==> config.mk <==
export PLATFORM = asap7
export DESIGN_NAME = piso_serializer_tx
export DESIGN_NICKNAME = d
export VERILOG_FILES = /design/src/rtl/piso_serializer_tx.sv
export SDC_FILE = /design/constraint.sdc
export NUM_CORES = 1
export LEC_CHECK = 0
export BUFFER_PORTS_ARGS = -buffer_cell BUFx2_ASAP7_75t_R
export CORE_ASPECT_RATIO = 0.75
export CORE_MARGIN = 3
export CORE_UTILIZATION = 50
export CORNER = BC
export CTS_BUF_LIST = BUFx4_ASAP7_75t_R BUFx8_ASAP7_75t_R
export DETAILED_ROUTE_END_ITERATION = 10
export PLACE_DENSITY_LB_ADDON = 0.15
export SLEW_MARGIN = 25
export SYNTH_ARGS = -nofsm -noshare
export SYNTH_HDL_FRONTEND = slang
export SYNTH_SLANG_ARGS = --single-unit
==> constraint.sdc <==
# times in ps, capacitances in fF
create_clock -name clk -period 190 [get_ports clk]
set_input_delay 47.5 -clock clk [delete_from_list [all_inputs] [get_ports clk]]
set_output_delay 47.5 -clock clk [all_outputs]
set_load 5 [all_outputs]
==> src/rtl/piso_serializer_tx.sv <==
// Parallel-in serial-out transmitter: valid/ready word intake, one bit per clock, frame markers.
// Define PISO_PARITY_EN to append an even-parity bit after the data bits.
module piso_serializer_tx #(
  parameter int unsigned WIDTH     = 8,
  parameter int unsigned MSB_FIRST = 1
) (
  input  logic             clk,
  input  logic             rst_n,
  input  logic [WIDTH-1:0] din_i,
  input  logic             din_valid_i,
  output logic             din_ready_o,
  output logic             sout_o,
  output logic             sout_valid_o,
  output logic             frame_start_o,
  output logic             done_o
);

  localparam int unsigned     CntW    = $clog2(WIDTH) + 1;
  localparam logic [CntW-1:0] LastCnt = CntW'(WIDTH - 1);

`ifdef PISO_PARITY_EN
  typedef enum logic [1:0] {StIdle, StShift, StParity} state_e;
`else
  typedef enum logic [0:0] {StIdle, StShift} state_e;
`endif

  state_e           state_q, state_d;
  logic [WIDTH-1:0] shreg_q, shreg_d;
  logic [CntW-1:0]  cnt_q, cnt_d;
  logic [WIDTH-1:0] shifted;
  logic             shreg_out;
  logic             last_bit;
  logic             accept;

  assign shreg_out = (MSB_FIRST != 0) ? shreg_q[WIDTH-1] : shreg_q[0];
  assign shifted   = (MSB_FIRST != 0) ? {shreg_q[WIDTH-2:0], 1'b0} : {1'b0, shreg_q[WIDTH-1:1]};
  assign last_bit  = (state_q == StShift) && (cnt_q == LastCnt);

`ifdef PISO_PARITY_EN
  logic parity_q, parity_d;

  assign done_o = (state_q == StParity);
  assign sout_o = (state_q == StShift)  ? shreg_out :
                  (state_q == StParity) ? parity_q  : 1'b0;
`else
  assign done_o = last_bit;
  assign sout_o = (state_q == StShift) & shreg_out;
`endif

  assign sout_valid_o  = (state_q != StIdle);
  assign frame_start_o = (state_q == StShift) && (cnt_q == '0);
  // Ready in the final bit cycle lets the next word follow with no gap.
  assign din_ready_o   = (state_q == StIdle) || done_o;
  assign accept        = din_valid_i && din_ready_o;

  always_comb begin
    state_d  = state_q;
    shreg_d  = shreg_q;
    cnt_d    = cnt_q;
`ifdef PISO_PARITY_EN
    parity_d = parity_q;
`endif
    case (state_q)
      StIdle: begin
        state_d = accept ? StShift : StIdle;
      end
      StShift: begin
        shreg_d = shifted;
        cnt_d   = cnt_q + CntW'(1);
        if (last_bit) begin
          cnt_d = '0;
`ifdef PISO_PARITY_EN
          state_d = StParity;
`else
          state_d = accept ? StShift : StIdle;
`endif
        end
      end
`ifdef PISO_PARITY_EN
      StParity: begin
        state_d = accept ? StShift : StIdle;
      end
`endif
      default: begin
        state_d = StIdle;
      end
    endcase

    if (accept) begin
      shreg_d  = din_i;
      cnt_d    = '0;
`ifdef PISO_PARITY_EN
      parity_d = ^din_i;
`endif
    end
  end

  always_ff @(posedge clk or negedge rst_n) begin
    if (!rst_n) begin
      state_q  <= StIdle;
      shreg_q  <= '0;
      cnt_q    <= '0;
`ifdef PISO_PARITY_EN
      parity_q <= 1'b0;
`endif
    end else begin
      state_q  <= state_d;
      shreg_q  <= shreg_d;
      cnt_q    <= cnt_d;
`ifdef PISO_PARITY_EN
      parity_q <= parity_d;
`endif
    end
  end

endmodule

* Word level (Yosys, flattened, before mapping)
Index checks and enable logic that the tools add are counted.
** Word-level totals
- Register bits :: 13
- Logic and storage cells :: 21
** Cells by class
- Add/subtract/negate cells :: 1
- Mux-type cells :: 8
- Bitwise operators :: 2
- Eq/ne operators :: 1
- Reduce and logical (&&, ||, !) cells :: 6
** Operators by type and width (number)
- two-way mux 8 bit :: 2
- two-way mux 4 bit :: 3
- adder 4 x 1 -> 4 bit, second input constant :: 1
- equality test 4 x 3 -> 1 bit, second input constant :: 1
- zero test 4 bit :: 1
- logical AND 1 bit :: 3
- two-way mux 1 bit :: 2
- case mux 1 bit (2 select lines) :: 1
- nonzero test 2 bit :: 1
- AND 1 bit :: 1
- logical OR 1 bit :: 1
- inverter 1 bit :: 1

* Longest topological paths before layout
Gate-level depths: netlist of run 1.
- Depth after elaboration :: 7
- Mapped depth :: 6

* Worst setup path before layout of run 1
OpenSTA, ideal clock, no wires.
- Kind :: register to output
- Start :: register state_q, in the netlist sout_valid_o
- End :: output port frame_start_o
- Path buffers :: 0
- Stages on the path, launching flop included :: 3
- Arrival time :: 129.1 ps
- Slack :: 13.4 ps
- Cells stage by stage :: DFFASRHQNx1 -> INVx1 -> AND5x1
** Between the ends
- Cells in the longest elaborated chain, start to end :: 1
** Ends and longest elaborated chain
- start, declared :: RTL line 27 : state_e state_q, state_d;
- start signal, assigned :: RTL line 100 : state_q <= StIdle;
- start signal, assigned :: RTL line 107 : state_q <= state_d;
- logical AND 1 bit :: RTL line 51 : assign frame_start_o = (state_q == StShift) && (cnt_q == '0);
- end, declared :: RTL line 14 : output logic frame_start_o,
Every way passes these cells.

* Final worst setup path of run 1
- Start :: register cnt_q[2]
- End :: output port frame_start_o
** Between the ends
- Cells in the longest elaborated chain, start to end :: 2
** Ends and longest elaborated chain
- start, declared :: RTL line 29 : logic [CntW-1:0] cnt_q, cnt_d;
- start signal, assigned :: RTL line 109 : cnt_q <= cnt_d;
- zero test 4 bit :: RTL line 51
- logical AND 1 bit :: RTL line 51
Every way passes these cells.

==> impl_metrics.csv, run 1 <==
group,metric,value,unit
power_and_ir_drop,p_leak,0.00765,uW
timing,holdWs,12.9,ps
hold_path,hp-class,"input port to async pin",
synth,yosysUniqueCellTypes,23,
routing,ant_nets,0,
timing,period_minus_slack,199,ps
cells_and_area,multi_input_area,5.03,sq um
setup_path,regToRegStartpoint,"sout_valid_o",
cells_and_area,drive_above_1_share,0.445,
cells_and_area,fillers,100,
routing,drtIter0Drc,28,
setup_path,end_kind,"output pin",
placed_design,place_ws,23.3,ps
setup_path,required,143,ps
timing,max-slew-margin-rel,0.870,
cts,cts_root_buf,"BUFx4",
synth,synth_top_area_frac,0.456,
setup_path,cp-start-kind,"register",
timing,fin_crit_sh,1.05,
die,fp-row-count,14,
die,die_y,10.0,microns
timing,fmax,5.03,GHz
cts,cts_buffer_depth,2,
synth,syn_avg_cell_area,0.148,sq um
timing,finalMaxSlewViolations,0,
cts,clk_pin_slew,13,ps
synth,seq_area_frac_synth,0.456,
placed_design,port_buffers,15,
routing,routed_wl,240,microns
routing,vias,835,
cts,cts_sinks,13,
setup_path,cp_max_fo,2,
die,die-area,114,sq um
setup_path,ff2ff_path_depth,6,
timing,setup_ws,-8.64,ps
routing,dr_wl_m4,27,microns
setup_path,critical_path_class,"register to output pin",
cts,htreeDepth,1,
grt,gr-total-overflow,0,
placed_design,hpwl,182,microns
grt,grt_max_degree,14,
setup_path,timing.rr.end,"shreg_q[4]",
routing,drc,0,
routing,via_per_inst,6.05,
timing,finClkSkew,1.31,ps
setup_path,cp.arrival,151,ps
synth,syn_inst,73,
grt,first_global_vias,795,
die,initial_core_util,0.535,
placed_design,placed_cells,127,
cts,numCtsBuffers,3,
routing,wl_m3,116,microns
synth,syn-cell-area,10.8,sq um
cts,ctsHoldBuffers,0,
synth,synth.largest_area_cell,"DFFASRHQNx1",
cts,cts_tree,"built",
cells_and_area,seq_area,4.93,sq um
synth,yosysWarnings,1,
cells_and_area,post-route-util,0.724,
run,maxCapViolations,0,
routing,avgRoutedWirePerCell,1.74,microns
timing,worst_slew_pin_slew,41.7,ps
power_and_ir_drop,power_density,40700,nW/um^2
cells_and_area,diodes,0,
power_and_ir_drop,vdd_drop_max,12.1,mV
cells_and_area,fin_cells,138,
power_and_ir_drop,power.total,595,uW
placed_design,gp_congestion,0.504,
grt,grtUsageTotal,0.0265,
routing,m2_length,71,microns
synth,synth_area_leaders,"DFFASRHQNx1, AO221x1, AO21x2",
cells_and_area,final_nets,122,
die,die_w,11.4,microns
die,io_pins,16,
timing,rsz0062_at_grt,"yes",
grt,grt_first_pass_wirelength,368,microns
outcome,violations,"setup timing",
setup_path,reg2reg_slack,33,ps
routing,drt-pass1-iter-count,3,
timing,setup_viol,2,
synth,ys_ff_latch,13,
cells_and_area,area_delta_synth_final,35.2,%
cts,clk_latency,36,ps
outcome,status,"finished, violations left",
timing,final-hold-violation-count,0,
die,coreArea,20.2,sq um
report_power, final:
part,internal (uW),total [uW],switching (uW)
Sequential,147,176,29.6
Clock,50.1,83.6,33.5
Combinational,174,335,160
metrics by stage:
step / area (sq um) / setup TNS [ps]
finish: 14.6 / -14.0
global route: 14.6 / -24.0
CTS: 14.4 / -19.2
detailed placement: 13.1 / 0
global placement: 13.1 / 0
floorplan: 11.3 / 0
logic make-up after synthesis:
kind of cell	after synthesis	synth area share
DFF	13	0.456
and+or+nand+nor	21	0.214
other	1	0.00404
AOI/OAI and AO/OA	21	0.228
buffers and inverters	17	0.0984
cell type report:
class	count	share of cell area
Clock buffer	4	0.0279
Tap cell	28	0.0558
Sequential cell	13	0.337
Tie cell	13	0.0389
Inverter	13	0.0419
Timing Repair Buffer	25	0.155
Multi-Input combinational cell	42	0.344
layer usage:
metal	global-route usage	vias to the layer above	part of all wire
M7	0	-	0
M6	0	0	0
M5	0.0164	0	0.10
M4	0.0208	22	0.11
M3	0.0474	46	0.48
M2	0.0467	454	0.30
M1	-	313	-
cells in the mapped netlist:
cell type    count
AND5x1           1
AO221x1          7
TIEHIx1          1
NAND2x1          2
AO32x1           1
AO21x1           2
BUFx6f           2
AND2x2           2
OR4x1            1
NOR3x2           1
AO21x2           7
OA21x2           2
DFFASRHQNx1     13
NOR2x2           1
AND3x1           8
INVx1           12
AND3x4           1
OR3x1            1
BUFx3            2
INVx3            1
NOR2x1           2
OAI21x1          2
AND2x4           1
cell usage in the layout, fill, tap and decap left out, drive strengths merged:
master and instances:
TIEHI 13, OR4 1, OR3 1, INV 13, BUF 29, AND3 9
OAI21 2, OA21 2, AO221 7, NOR2 3, AND2 3, AND5 1
AO32 1, NOR3 1, NAND2 2, AO21 9, DFFASRHQN 13
timing repair:
item	in CTS	in global routing
setup buffers	6	1
pin swaps	2	1
resized for setup	8	4
endpoints found under the setup margin	3	4
cloned	0	0
critical path, cell delays in order (launching register included):
cell and delay [ps]:
DFFASRHQNx1 51, BUFx3 19, AND5x2 29, BUFx6f 15
worst max-delay path by stage:
stage                 startpoint       endpoint  cells past startpoint
global placement        cnt_q[1]  frame_start_o                      3
detailed placement      cnt_q[1]  frame_start_o                      3
finish                  cnt_q[2]  frame_start_o                      3
CTS                     cnt_q[2]    din_ready_o                      3
global route            cnt_q[2]  frame_start_o                      3
floorplan           sout_valid_o  frame_start_o                      2
registers in the layout (all words and copies together), names as in the netlist:
name	count
cnt_q	4
shreg_q	8
sout_valid_o	1
Note: power is estimated with default switching activity, not from simulation.
==> inputs of run 2 (changes only) <==
- GPL_TIMING_DRIVEN: unset -> 0
==> impl_metrics.csv, run 2 (synthesized netlist as in run 1, its figures left out) <==
group,metric,value,unit
outcome,violations,"setup timing",
setup_path,critical_path_class,"register to output pin",
cts,clk_latency,36,ps
timing,rsz0062_at_grt,"yes",
cts,cts_tree,"built",
power_and_ir_drop,power_density,40900,nW/um^2
cells_and_area,fillers,104,
run,maxCapViolations,0,
cells_and_area,area_delta_synth_final,38.5,%
setup_path,cp_slowest_cell,"DFFASRHQNx1",
placed_design,port_buffers,14,
die,fp-row-count,14,
timing,final-hold-violation-count,0,
routing,routed_wl,221,microns
die,initial_core_util,0.535,
routing,drtIter0Drc,23,
timing,setup_tns,-22.6,ps
setup_path,cp-start-kind,"register",
grt,grtUsageTotal,0.0243,
cts,ctsHoldBuffers,0,
routing,vias,823,
timing,worst_slew_pin_slew,41.1,ps
cells_and_area,diodes,0,
cts,cts_sinks,13,
cells_and_area,largest_register_ffs,8,
cts,numCtsBuffers,3,
placed_design,gp_congestion,0.461,
routing,via_per_inst,5.80,
grt,grt_max_degree,14,
timing,setup_viol,4,
die,io_pins,16,
die,coreArea,20.2,sq um
timing,period_minus_slack,200,ps
grt,first_global_vias,741,
power_and_ir_drop,p_leak,0.00813,uW
timing,max-slew-margin-rel,0.872,
timing,finClkSkew,1.35,ps
cts,cts_buffer_depth,2,
routing,drc,0,
setup_path,cp_max_fo,5,
die,die_w,11.4,microns
hold_path,hp-class,"input port to async pin",
setup_path,required,143,ps
cells_and_area,top_register,"shreg_q",
cts,cts_root_buf,"BUFx4",
routing,avgRoutedWirePerCell,1.56,microns
setup_path,cp.arrival,152,ps
cells_and_area,postLayoutCellArea,15.0,sq um
placed_design,hpwl,171,microns
routing,ant_nets,0,
timing,finalMaxSlewViolations,0,
timing,setup_ws,-9.70,ps
die,die-area,114,sq um
setup_path,end_kind,"output pin",
placed_design,dpl-instance-area,13.2,sq um
outcome,status,"finished, violations left",
timing,fmax,5.01,GHz
cells_and_area,drive_above_1_share,0.456,
cells_and_area,final_nets,126,
setup_path,cp_cell_sequence,"INVx2, AND5x1, BUFx3",
cells_and_area,final_cell_mix,"DFFASRHQNx1, TIEHIx1, BUFx3, INVx1, BUFx2",
power_and_ir_drop,vdd_drop_max,11.9,mV
cts,htreeDepth,1,
timing,fin_crit_sh,1.05,
setup_path,cpPeakStageDelay,53,ps
routing,drt-pass1-iter-count,4,
grt,gr-total-overflow,0,
grt,grt_first_pass_wirelength,335,microns
cts,clk_pin_slew,12,ps
setup_path,crit_family,"flip-flops",
die,die_y,10.0,microns
setup_path,critPathBufInv,2,
[run 2: changes by cell type in the layout (fill, tap and decap cells not counted)]
| cell | previous run | this run |
|---|---|---|
| AND5x1 | 0 | 1 |
| AND5x2 | 1 | 0 |
| BUFx2 | 11 | 10 |
| BUFx3 | 10 | 12 |
| BUFx6f | 4 | 7 |
[run 2: layout make-up]
cell class / instances / area, sq um / area share
buffer: 4 / 0.525 / 0.0350
inverter: 13 / 0.612 / 0.0409
multi-input combinational: 42 / 4.86 / 0.324
tie: 13 / 0.569 / 0.0379
tap: 28 / 0.816 / 0.0545
clock buffer: 4 / 0.408 / 0.0272
timing repair buffer: 25 / 2.27 / 0.152
sequential: 13 / 4.93 / 0.329
[run 2: per-stage QoR]
stage / total power (uW) / worst slack (ps) / hold WS [ps] / util / std cells
floorplan: 402 / 13.4 / 30.6 / - / 85
global placement: 443 / 14.1 / 46.4 / 0.652 / 127
detailed placement: 447 / 13.5 / 47.5 / 0.652 / 127
CTS: 598 / -10.2 / 13.7 / 0.729 / 139
global route: 632 / -13.6 / 13.9 / 0.742 / 142
finish: 613 / -9.70 / 13.2 / 0.742 / 142
[run 2: timing repair]
item / 4_1_cts / 5_1_grt
gates resized for setup: 13 / 0
setup endpoints to repair: 4 / 4
setup buffers: 8 / 3
pin swaps: 3 / 0
[run 2: final timing paths]
| check | from | end | slack (ps) | cells past startpoint |
|---|---|---|---|---|
| max | sout_valid_o | frame_start_o | -10 | 3 |
| min | rst_n | shreg_q[3] | 13 | 1 |
| max reg2reg | cnt_q[0] | shreg_q[1] | 16 | 7 |
| min reg2reg | shreg_q[0] | shreg_q[0] | 47 | 2 |
| max in group asynchronous | rst_n | cnt_q[1] | 167 | 1 |
| min in group clk | din_valid_i | sout_valid_o | 23 | 3 |
[run 2: metal layers]
metal,share of wire,wire [microns],vias to the layer above,GRT usage
M1,-,-,321,-
M2,0.31,69,437,0.0396
M4,0.10,23,24,0.0200
M6,0,0,0,0
M7,0,0,-,0
M5,0.13,28,0,0.0197
M3,0.45,99,41,0.0423
[run 2: power by group]
| group | switching (uW) | internal (uW) |
|---|---|---|
| Sequential | 24.0 | 147 |
| Clock | 32.8 | 50.0 |
| Combinational | 163 | 195 |
| Total | 220 | 392 |
==> inputs of run 3 (changes only) <==
- ABC_AREA: unset -> 1
- CORE_ASPECT_RATIO: 0.75 -> unset
- CORE_MARGIN: 3 -> 2.5
- CORE_UTILIZATION: 50 -> 57
==> impl_metrics.csv, run 3 <==
group,metric,value,unit
timing,holdWs,13.0,ps
timing,max-slew-margin-rel,0.747,
placed_design,port_buffers,15,
synth,synth_flop_cell,"DFFASRHQNx1",
routing,ant_nets,0,
routing,vias,852,
setup_path,cp_max_fo,2,
placed_design,hpwl,165,microns
synth,synthArstFlopShare,1.00,
routing,drc,0,
setup_path,cp-start-kind,"register",
die,die_w,9.55,microns
cts,clk_latency,36,ps
synth,seq_area_frac_synth,0.417,
grt,grt_first_pass_wirelength,360,microns
synth,synth_common_cells,"NOR2x1, DFFASRHQNx1, AOI21x1",
cts,cts_sinks,13,
grt,grt_max_degree,14,
synth,syn_avg_cell_area,0.150,sq um
hold_path,hp-class,"input port to async pin",
grt,grtUsageTotal,0.0313,
setup_path,required,143,ps
die,die-area,91.3,sq um
routing,via_per_inst,5.64,
power_and_ir_drop,vdd_drop_max,16.3,mV
timing,fmax,4.91,GHz
cts,numCtsBuffers,3,
die,io_pins,16,
die,initial_core_util,0.611,
outcome,violations,"setup timing",
timing,rsz0062_at_grt,"yes",
setup_path,critical_path_class,"register to output pin",
cts,clk_pin_slew,13,ps
cells_and_area,fillers,97,
timing,setup_ws,-13.7,ps
routing,drtIter0Drc,0,
cts,cts_buffer_depth,2,
cts,cts_tree,"built",
die,fp-row-count,16,
timing,final-hold-violation-count,0,
routing,routed_wl,231,microns
cells_and_area,multi_input_area,6.33,sq um
placed_design,gp_congestion,0.465,
setup_path,ff2ff_path_depth,7,
cells_and_area,seq_area,4.93,sq um
setup_path,cp.arrival,156,ps
cells_and_area,final_common_cell,"NOR2x1",
routing,avgRoutedWirePerCell,1.53,microns
cells_and_area,final_cell_mix,"NOR2x1, DFFASRHQNx1, TIEHIx1, BUFx2, BUFx3",
run,maxCapViolations,0,
power_and_ir_drop,power.total,673,uW
timing,setup_tns,-38.3,ps
synth,synth.most_common_cell,"NOR2x1",
cells_and_area,top_register,"shreg_q",
outcome,status,"finished, violations left",
synth,synth.largest_area_cell,"DFFASRHQNx1",
grt,first_global_vias,811,
grt,gr-total-overflow,0,
timing,setup_viol,3,
cells_and_area,final_nets,131,
synth,synth_area_leaders,"DFFASRHQNx1, NOR2x1, NAND2x2",
cells_and_area,drive_above_1_share,0.387,
power_and_ir_drop,power_density,42100,nW/um^2
synth,yosysUniqueCellTypes,19,
cells_and_area,diodes,0,
synth,ys_ff_latch,13,
cells_and_area,largest_register_ffs,8,
setup_path,end_kind,"output pin",
timing,fin_crit_sh,1.07,
power_and_ir_drop,p_leak,0.00896,uW
synth,syn_inst,79,
cells_and_area,area_delta_synth_final,35.3,%
timing,period_minus_slack,204,ps
cts,ctsHoldBuffers,0,
synth,synth_top_area_frac,0.417,
cts,cts_root_buf,"BUFx4",
synth,yosysWarnings,1,
cts,htreeDepth,1,
routing,drt-pass1-iter-count,1,
timing,worst_slew_pin_slew,80.8,ps
synth,syn-cell-area,11.8,sq um
die,coreArea,19.4,sq um
timing,finalMaxSlewViolations,0,
timing,finClkSkew,1.29,ps
die,die_y,9.55,microns
## run 3: cell type report
class,instances,share of cell area
sequential,13,0.308
clock buffer,4,0.0255
tie,13,0.0356
multi-input combinational,57,0.396
buffer,1,0.0164
timing repair buffer,24,0.132
inverter,7,0.0283
tap,32,0.0583
## run 3: path summary, 6_finish.rpt
kind	to	slack, ps	from
worst max-delay path	frame_start_o	-14	cnt_q[0]
worst min-delay path	cnt_q[3]	13	rst_n
worst max register to register	shreg_q[7]	3	cnt_q[1]
worst min register to register	cnt_q[1]	51	cnt_q[1]
max in group asynchronous	sout_valid_o	166	rst_n
min in group clk	shreg_q[6]	23	din_i[6]
## run 3: worst max-delay path, stage by stage (launching register included)
cell and delay (ps):
DFFASRHQNx1 50, BUFx3 19, AND2x4 14, AND4x1 19, BUFx3 17
## run 3: kinds of logic (layout without fill, tap and decap cells)
group                  count (synthesis)  in the layout  share of synthesized area
and+or+nand+nor                       34             34                      0.297
AOI/OAI and AO/OA                     23             23                      0.223
other                                  1             13                    0.00370
DFF                                   13             13                      0.417
buffers and inverters                  8             36                     0.0592
## run 3: timing repair
action	CTS	global route
setup endpoints to repair	3	4
resized for setup	9	4
cloned	0	0
setup buffers	9	0
pin swaps	2	3
## run 3: metrics by stage
stage | util | setup slack [ps] | std cells | cell area (sq um)
6_report | 0.826 | -13.7 | 151 | 16.0
5_1_grt | 0.826 | -17.7 | 151 | 16.0
4_1_cts | 0.817 | -12.8 | 151 | 15.8
3_5_place_dp | 0.742 | -5.79 | 138 | 14.4
3_3_place_gp | 0.742 | -4.14 | 138 | 14.4
2_1_floorplan | - | 8.47 | 91 | 12.3
## run 3: power breakdown
part | internal [uW] | leakage [uW] | total, uW | switching (uW)
Sequential | 147 | 0.00144 | 188 | 40.7
Clock | 50.1 | 0.000304 | 84.3 | 34.2
Combinational | 185 | 0.00721 | 401 | 216
Total | 383 | 0.00896 | 673 | 290
## run 3: per-layer routing
layer	track usage	vias up	wire, microns
M7	0	-	0
M4	0.0168	13	26
M1	-	322	-
M3	0.0638	51	123
M6	0	0	0
M2	0.0595	466	70
M5	0.0124	0	10
